## src/rtl/wb_periph_arbiter_pkg.sv

```systemverilog
// Shared definitions for the two-master Wishbone peripheral arbiter:
// FSM state encoding, master indices and the default error data word.
package wb_periph_arbiter_pkg;

  typedef enum logic [1:0] {
    ST_IDLE    = 2'd0,
    ST_BUSY    = 2'd1,
    ST_RELEASE = 2'd2
  } state_e;

  localparam logic [31:0] ERR_DATA_DEF = 32'hDEADBEEF;

  localparam logic M0 = 1'b0;
  localparam logic M1 = 1'b1;

endpackage

```

## src/rtl/wb_periph_arbiter_rr_arb2.sv

```systemverilog
// Two-way round-robin pick: a lone requester wins outright; on a tie the
// master that was not granted last wins. Purely combinational.
module rr_arb2
  import wb_periph_arbiter_pkg::*;
(
  input  logic [1:0] req_i,
  input  logic       last_grant_i,
  output logic [1:0] gnt_o
);

  always_comb begin
    gnt_o = req_i;
    if (req_i == 2'b11) begin
      gnt_o = (last_grant_i == M1) ? 2'b01 : 2'b10;
    end
  end

endmodule

```

## src/rtl/wb_periph_arbiter.sv

```systemverilog
// Two-master Wishbone arbiter onto one peripheral slave bus: round-robin,
// one transfer per grant, bus watchdog, and a release cycle after each transfer.
module wb_periph_arbiter
  import wb_periph_arbiter_pkg::*;
#(
  parameter int unsigned TIMEOUT_W   = 8,
  parameter int unsigned TIMEOUT_CYC = 200,
  parameter logic [31:0] ERR_DATA    = ERR_DATA_DEF
) (
  input  logic        wb_clk_i,
  input  logic        wb_rst_i,
  input  logic        m0_cyc_i,
  input  logic        m0_stb_i,
  input  logic        m0_we_i,
  input  logic [3:0]  m0_sel_i,
  input  logic [31:0] m0_adr_i,
  input  logic [31:0] m0_dat_i,
  output logic [31:0] m0_dat_o,
  output logic        m0_ack_o,
  output logic        m0_err_o,
  input  logic        m1_cyc_i,
  input  logic        m1_stb_i,
  input  logic        m1_we_i,
  input  logic [3:0]  m1_sel_i,
  input  logic [31:0] m1_adr_i,
  input  logic [31:0] m1_dat_i,
  output logic [31:0] m1_dat_o,
  output logic        m1_ack_o,
  output logic        m1_err_o,
  output logic        s_cyc_o,
  output logic        s_stb_o,
  output logic        s_we_o,
  output logic [3:0]  s_sel_o,
  output logic [31:0] s_adr_o,
  output logic [31:0] s_dat_o,
  input  logic [31:0] s_dat_i,
  input  logic        s_ack_i,
  output logic [1:0]  grant_o,
  output logic        timeout_o
);

  localparam logic [TIMEOUT_W-1:0] TO_LAST = TIMEOUT_W'(TIMEOUT_CYC - 1);

  state_e               state_q, state_d;
  logic                 owner_q, owner_d;
  logic                 last_q, last_d;
  logic [TIMEOUT_W-1:0] cnt_q, cnt_d;

  logic [1:0]  req;
  logic [1:0]  gnt;
  logic        owner_req;
  logic        expired;
  logic        ack;
  logic        err;
  logic [31:0] rdat;

  assign req       = {m1_cyc_i & m1_stb_i, m0_cyc_i & m0_stb_i};
  assign owner_req = (owner_q == M1) ? req[1] : req[0];
  assign expired   = (TIMEOUT_CYC != 0) && (cnt_q == TO_LAST);

  rr_arb2 u_rr_arb2 (
    .req_i       (req),
    .last_grant_i(last_q),
    .gnt_o       (gnt)
  );

  // NOTE: sequential state uses non-blocking assignments so every register
  // samples the pre-edge values computed by the combinational block.
  always_ff @(posedge wb_clk_i or posedge wb_rst_i) begin
    if (wb_rst_i) begin
      state_q <= ST_IDLE;
      owner_q <= M0;
      last_q  <= M1;
      cnt_q   <= '0;
    end else begin
      state_q <= state_d;
      owner_q <= owner_d;
      last_q  <= last_d;
      cnt_q   <= cnt_d;
    end
  end

  // NOTE: every output of this block gets a default first, so no path
  // through the case statement can infer a latch.
  always_comb begin
    state_d   = state_q;
    owner_d   = owner_q;
    last_d    = last_q;
    cnt_d     = cnt_q;
    s_cyc_o   = 1'b0;
    s_stb_o   = 1'b0;
    s_we_o    = 1'b0;
    s_sel_o   = '0;
    s_adr_o   = '0;
    s_dat_o   = '0;
    grant_o   = 2'b00;
    timeout_o = 1'b0;
    ack       = 1'b0;
    err       = 1'b0;
    rdat      = '0;

    unique case (state_q)
      ST_IDLE: begin
        cnt_d = '0;
        if (req != 2'b00) begin
          owner_d = (gnt == 2'b10) ? M1 : M0;
          state_d = ST_BUSY;
        end
      end
      ST_BUSY: begin
        grant_o = (owner_q == M1) ? 2'b10 : 2'b01;
        s_cyc_o = owner_req;
        s_stb_o = owner_req;
        s_we_o  = (owner_q == M1) ? m1_we_i  : m0_we_i;
        s_sel_o = (owner_q == M1) ? m1_sel_i : m0_sel_i;
        s_adr_o = (owner_q == M1) ? m1_adr_i : m0_adr_i;
        s_dat_o = (owner_q == M1) ? m1_dat_i : m0_dat_i;
        // Abort outranks ack: with the strobe down the slave's ack is not for us.
        if (!owner_req) begin
          state_d = ST_RELEASE;
        end else if (s_ack_i) begin
          ack     = 1'b1;
          rdat    = s_dat_i;
          last_d  = owner_q;
          state_d = ST_RELEASE;
        end else if (expired) begin
          err       = 1'b1;
          rdat      = ERR_DATA;
          timeout_o = 1'b1;
          state_d   = ST_RELEASE;
        end else begin
          cnt_d = cnt_q + 1'b1;
        end
      end
      ST_RELEASE: begin
        cnt_d   = '0;
        state_d = ST_IDLE;
      end
      default: state_d = ST_IDLE;
    endcase
  end

  assign m0_ack_o = ack & (owner_q == M0);
  assign m1_ack_o = ack & (owner_q == M1);
  assign m0_err_o = err & (owner_q == M0);
  assign m1_err_o = err & (owner_q == M1);
  assign m0_dat_o = (owner_q == M0) ? rdat : '0;
  assign m1_dat_o = (owner_q == M1) ? rdat : '0;

endmodule

```

## config.mk

```make
export PLATFORM = asap7
export DESIGN_NAME = wb_periph_arbiter
export DESIGN_NICKNAME = d
export VERILOG_FILES = /design/src/rtl/wb_periph_arbiter_pkg.sv /design/src/rtl/wb_periph_arbiter_rr_arb2.sv /design/src/rtl/wb_periph_arbiter.sv
export SDC_FILE = /design/constraint.sdc
export NUM_CORES = 1
export LEC_CHECK = 0
export BUFFER_PORTS_ARGS = -buffer_cell BUFx2_ASAP7_75t_R
export CAP_MARGIN = 20
export CELL_PAD_IN_SITES_DETAIL_PLACEMENT = 1
export CELL_PAD_IN_SITES_GLOBAL_PLACEMENT = 1
export CORE_MARGIN = 1.5
export CORE_UTILIZATION = 28
export CORNER = BC
export CTS_BUF_LIST = BUFx8_ASAP7_75t_R
export DETAILED_ROUTE_END_ITERATION = 6
export PLACE_DENSITY = 0.84
export SLEW_MARGIN = 0
export SYNTH_ARGS = -nofsm -noshare
export SYNTH_HDL_FRONTEND = slang
export SYNTH_SLANG_ARGS = --single-unit
```

## constraint.sdc

```tcl
# times in ps, capacitances in fF
create_clock -name wb_clk_i -period 620 [get_ports wb_clk_i]
set_input_delay 124 -clock wb_clk_i [delete_from_list [all_inputs] [get_ports wb_clk_i]]
set_output_delay 124 -clock wb_clk_i [all_outputs]
set_load 1 [all_outputs]
```

After elaboration in Yosys (flattened, before gate mapping)
Index checks and enable logic that the tools add are counted.

operators by class
  add/subtract/negate cells = 1
  equality and inequality tests = 10
  muxes and demuxes = 37
  bitwise logic cells = 7
  reductions and logical operators = 8

operator list
  cell                                                                   count
  32-bit 2-to-1 mux                                                      10
  8-bit 2-to-1 mux                                                       3
  2-bit 2-to-1 mux                                                       8
  8-bit case mux with 2 select lines                                     1
  1-bit 2-to-1 mux                                                       12
  8-bit by 1-bit adder with 8-bit output, second input constant          1
  8-bit equality test, second input constant                             1
  4-bit 2-to-1 mux                                                       2
  2-bit inequality test, second input constant                           4
  1-bit AND                                                              6
  2-bit equality test, second input constant                             3
  4-bit inequality test, second input constant                           1
  2-bit case mux with 2 select lines                                     1
  2-bit AND reduction                                                    2
  4-bit AND reduction                                                    1
  2-bit nonzero test                                                     2
  3-bit AND reduction                                                    1
  2-bit by 1-bit equality test with 1-bit output, second input constant  1
  2-bit zero test                                                        1
  2-bit OR reduction                                                     1
  1-bit inverter                                                         1

word-level totals
  register bits after elaboration = 12
  input port bits = 177
  output and inout port bits = 142
  word-level logic and storage cells = 67

Logic depth before layout (Yosys ltp)
  depth in word-level cells = 6
  gate-level depth with buffers = 7
  depth with buffers taken out = 4

Hierarchy
Synthesis repeated with hierarchy kept, for this count alone.

second synthesis, totals
  cells, all modules = 423
  area total of the unflattened synthesis = 41.728 um^2

modules (own cells, without submodules)
  module             times used  cells an instance  area an instance (um^2)  sequential area each (um^2)
  wb_periph_arbiter  1           420                41.451                   4.549
  rr_arb2            1           3                  0.277                    0.000

Worst setup path before layout
OpenSTA, ideal clock, no wires.

  path kind = input to output
  from = input s_ack_i
  to = output m1_dat_o[10]
  arrival = 252.2 ps
  required time = 496.0 ps
  slack = 243.8 ps
  stages = 7
  buffers on the path = 3
  cell sequence = BUFx4f INVx3 OA31x2 OR5x1 BUFx6f BUFx12f AOI21x1

on the way
  cells in the longest elaborated chain, start to end = 4

ends and longest elaborated chain
  element             RTL line                  RTL
  start: declaration  wb_periph_arbiter.sv:37   input logic s_ack_i,
  32-bit 2-to-1 mux   wb_periph_arbiter.sv:121  end else if (s_ack_i) begin
  32-bit 2-to-1 mux   wb_periph_arbiter.sv:119  if (!owner_req) begin
  32-bit 2-to-1 mux   wb_periph_arbiter.sv:102  unique case (state_q)
  32-bit 2-to-1 mux   wb_periph_arbiter.sv:148  assign m1_dat_o = (owner_q == M1) ? rdat : '0;
  end: declaration    wb_periph_arbiter.sv:27   output logic [31:0] m1_dat_o,

No other way between the ends.

Worst setup path after layout
  from = input s_ack_i
  to = output m1_dat_o[23]

Same word-level chain as after synthesis.

==> flow_summary.rst <==
.. list-table::
   :header-rows: 1

   * - Metric
     - Value
   * - Clock edge transition at the registers on the reported setup and hold paths
     - 8 ps
   * - Average vias per placed instance
     - 6.340
   * - Critical-path maximum fanout
     - 28
   * - Latest clock arrival within the worst-skew pair
     - 32 ps
   * - Cells resized by post-CTS repair
     - 0
   * - Simple-gate share of the synthesized area
     - 42.09%
   * - Count of final setup violators
     - 0
   * - Maximum number of pins on one net before global-route repair
     - 75
   * - Distinct cell type count after synthesis
     - 29
   * - Share of final-layout standard cells stronger than drive strength 1
     - 71.82%
   * - Cell type contributing the most total cell area after synthesis
     - AND2x2_ASAP7_75t_R
   * - Wirelength, routed
     - 1958 um
   * - Post-synthesis instance area
     - 43.43 um2
   * - Class of the most critical hold timing path
     - flop to flop
   * - Share of synthesized cell area in full adder, half adder and majority cells
     - 0%
   * - Number of synthesized register bits
     - 12
   * - Number of hold buffers added after CTS
     - 0
   * - Count of clock tree sinks
     - 12
   * - Synth cell count leaders
     - AND2x2_ASAP7_75t_R (158), AO21x1_ASAP7_75t_R (71), INVx1_ASAP7_75t_R (39)
   * - Data required, critical path
     - 496 ps
   * - Outcome
     - finished clean
   * - Dominant synthesized flop cell
     - DFFASRHQNx1_ASAP7_75t_R
   * - IR Drop Worst-Case VDD
     - 2609 uV
   * - Post-synthesis cell count
     - 440
   * - Warning count from the yosys run
     - 1
   * - Antenna-violating nets left
     - 0
   * - M2 Wirelength
     - 654 um
   * - Final worst path period need
     - 486.4 ps
   * - Final hold slack
     - 39.95 ps
   * - Count of nets after finishing
     - 910
   * - Estimated wirelength of the detail-placed design
     - 1692 um
   * - Power per unit of standard cell area
     - 6857 nW/um2
   * - Max Clock Skew
     - 0.9004 ps
   * - Die Height
     - 15.45 um
   * - M3 routed wirelength
     - 802 um
   * - Rows
     - 45
   * - Compound-cell area share of the yosys netlist
     - 34.17%
   * - Most frequently used cell type in the post-synthesis netlist
     - AND2x2_ASAP7_75t_R
   * - Fraction of synthesized cell area taken by the top area cell type
     - 31.82%
   * - Type of the worst setup path
     - input pin to primary output
   * - Die extent in x
     - 15.45 um
   * - Global-route wire length before repair
     - 2931 um
   * - Xor/xnor cell area share of the yosys netlist
     - 0%
   * - Number of buffers between clock root and the deepest sink
     - 2
   * - Critical Path AT
     - 362 ps
   * - Overall fraction of global-route tracks in use
     - 9.488%
   * - Pre-antenna DRT Iters
     - 3
   * - 1st-iter DRT viols
     - 126
   * - FILL cells
     - 1217
   * - Area growth from synthesis to layout
     - 53.51%
   * - Max Clock Freq
     - 2056 MHz
   * - Slew headroom
     - 38.65%
   * - Total Negative Setup Slacks
     - 0 ps
   * - Number of levels in the clock H-tree
     - 1
   * - Count of endpoints failing hold in the final timing report
     - 0
   * - Max-cap violation count
     - 0
   * - Mapped Avg Cell Area
     - 0.09871 um2
   * - M4 wire length
     - 297 um
   * - CTS tree
     - done
   * - Ranking of synthesized cells by area
     - AND2x2_ASAP7_75t_R (32%), AO21x1_ASAP7_75t_R (14%), DFFASRHQNx1_ASAP7_75t_R (10%)
   * - Buffers inserted during post-CTS setup optimization
     - 0
   * - Number of placed I/O pins
     - 319
   * - Post-route fraction of the period consumed by the critical path
     - 78.45%
   * - Reported leakage power
     - 0.04430 uW
   * - Core Util, Final
     - 44.18%
   * - GRT overflow
     - 0
   * - Combinational family with the most area after synthesis
     - simple AND/OR/NAND/NOR gates
   * - Max-slew violation count
     - 0
   * - Sequential cell area
     - 4.549 um2
   * - Root buf cell
     - BUFx8_ASAP7_75t_R
   * - Placed cell count
     - 818
   * - Total clock buffers created by CTS
     - 3
   * - Crit. End Element
     - primary output
   * - RSZ-0062 raised after global routing
     - no
   * - Number of non-filler instances in the completed layout
     - 821
   * - Initial standard-cell utilization of the core
     - 28.78%
   * - Remaining routing DRC violations
     - 0
   * - Type of origin of the critical path
     - input pin
   * - Measured slew at the worst slew-check pin
     - 196.3 ps
   * - Total inserted antenna cells
     - 0
   * - Post-synthesis async set-or-reset flop share
     - 100.0%
   * - Number of global-route vias before repair
     - 5163
   * - Area of the multi-input gates
     - 33.13 um2
   * - DR vias
     - 5205
   * - DR WL/cell
     - 2.385 um
   * - Std-Cell Core Area
     - 150.9 um2
   * - Share of the yosys chip area belonging to registers
     - 10.47%
   * - Global placer's final weighted congestion
     - 0.5774
   * - Count of buffers inserted at the top-level ports
     - 318
   * - Floorplan die area
     - 238.8 um2
-- layer usage --
layer  global-route usage [%]  up-vias  part of all wire [%]
M3                      16.95      450                    41
M4                      6.283      176                    15
M1                          -     2016                     -
M5                      5.262        2                    10
M2                      18.37     2561                    33
M6                          0        0                     0
M7                          0        -                     0
-- worst max-delay path, stage by stage --
cell and delay (ps):
BUFx2_ASAP7_75t_R 14, INVx3_ASAP7_75t_R 20, OA31x2_ASAP7_75t_R 43, OR5x1_ASAP7_75t_R 75
BUFx3_ASAP7_75t_R 42, AOI21x1_ASAP7_75t_R 15, BUFx2_ASAP7_75t_R 17
-- state kept, by name (all words and copies together), names as in the netlist --
register,flops
owner_q,1
cnt_q,8
state_q,2
last_q,1
-- final timing paths --
| check | from | end | slack [ps] | cells after the start |
|---|---|---|---|---|
| max | s_ack_i | m1_dat_o[23] | 134 | 7 |
| min | last_q | last_q | 40 | 1 |
| max reg2reg | owner_q | cnt_q[7] | 342 | 5 |
| min reg2reg | last_q | last_q | 40 | 1 |
| max in group asynchronous | wb_rst_i | last_q | 478 | 2 |
| min in group asynchronous | wb_rst_i | owner_q | 108 | 2 |
-- cell usage in the layout (no fill, tap or decap) --
cell,netlist,routed
BUFx2_ASAP7_75t_R,38,318
AND2x2_ASAP7_75t_R,158,158
AO21x1_ASAP7_75t_R,71,71
INVx1_ASAP7_75t_R,39,38
OA21x2_ASAP7_75t_R,28,28
AOI21x1_ASAP7_75t_R,27,27
AND3x1_ASAP7_75t_R,16,16
DFFASRHQNx1_ASAP7_75t_R,12,12
TIEHIx1_ASAP7_75t_R,1,12
AO31x2_ASAP7_75t_R,6,6
AND4x1_ASAP7_75t_R,6,6
OR5x1_ASAP7_75t_R,5,5
OR3x1_ASAP7_75t_R,4,4
OA31x2_ASAP7_75t_R,4,4
BUFx3_ASAP7_75t_R,1,4
NOR2x1_ASAP7_75t_R,3,3
NAND2x1_ASAP7_75t_R,3,3
BUFx8_ASAP7_75t_R,0,3
AND5x1_ASAP7_75t_R,2,2
OR4x1_ASAP7_75t_R,2,2
AO32x1_ASAP7_75t_R,2,2
NOR3x1_ASAP7_75t_R,1,1
INVx2_ASAP7_75t_R,0,1
OR2x2_ASAP7_75t_R,1,1
NAND3x1_ASAP7_75t_R,1,1
INVx3_ASAP7_75t_R,1,1
OAI21x1_ASAP7_75t_R,1,1
AND2x4_ASAP7_75t_R,1,1
-- stage by stage --
| stage | total power [uW] | worst slack (ps) | cell area (um2) |
|---|---|---|---|
| final | 457.2 | 133.6 | 66.67 |
| after global routing | 478.7 | 119.9 | 66.67 |
| after CTS | 459.7 | 119.1 | 66.67 |
| after detailed placement | 427.5 | 137.5 | 66.15 |
| after global placement | 422.1 | 142.5 | 66.15 |
| after floorplan | 336.8 | 243.8 | 43.92 |
-- cell families (layout without fill, tap and decap cells) --
| kind of cell | Yosys count | after routing |
|---|---|---|
| flops | 12 | 12 |
| compound gates | 139 | 139 |
| buf+inv | 85 | 365 |
| other cells | 1 | 12 |
| simple gates | 203 | 203 |
-- power breakdown --
group          switching, uW  total (uW)  internal, uW
registers               17.4        43.6          26.2
logic                    164         382           218
clock network           9.57        31.4          21.8
total                    191         457           266
-- area by class of cell --
| cell class | count | area share, % |
|---|---|---|
| Sequential cell | 12 | 6.823 |
| Clock buffer | 3 | 0.7872 |
| Inverter | 40 | 2.690 |
| Tie cell | 12 | 0.7872 |
| Timing Repair Buffer | 322 | 35.29 |
| Tap cell | 90 | 3.936 |
| Multi-Input combinational cell | 342 | 49.68 |
Power figures use the tool's default switching activity.
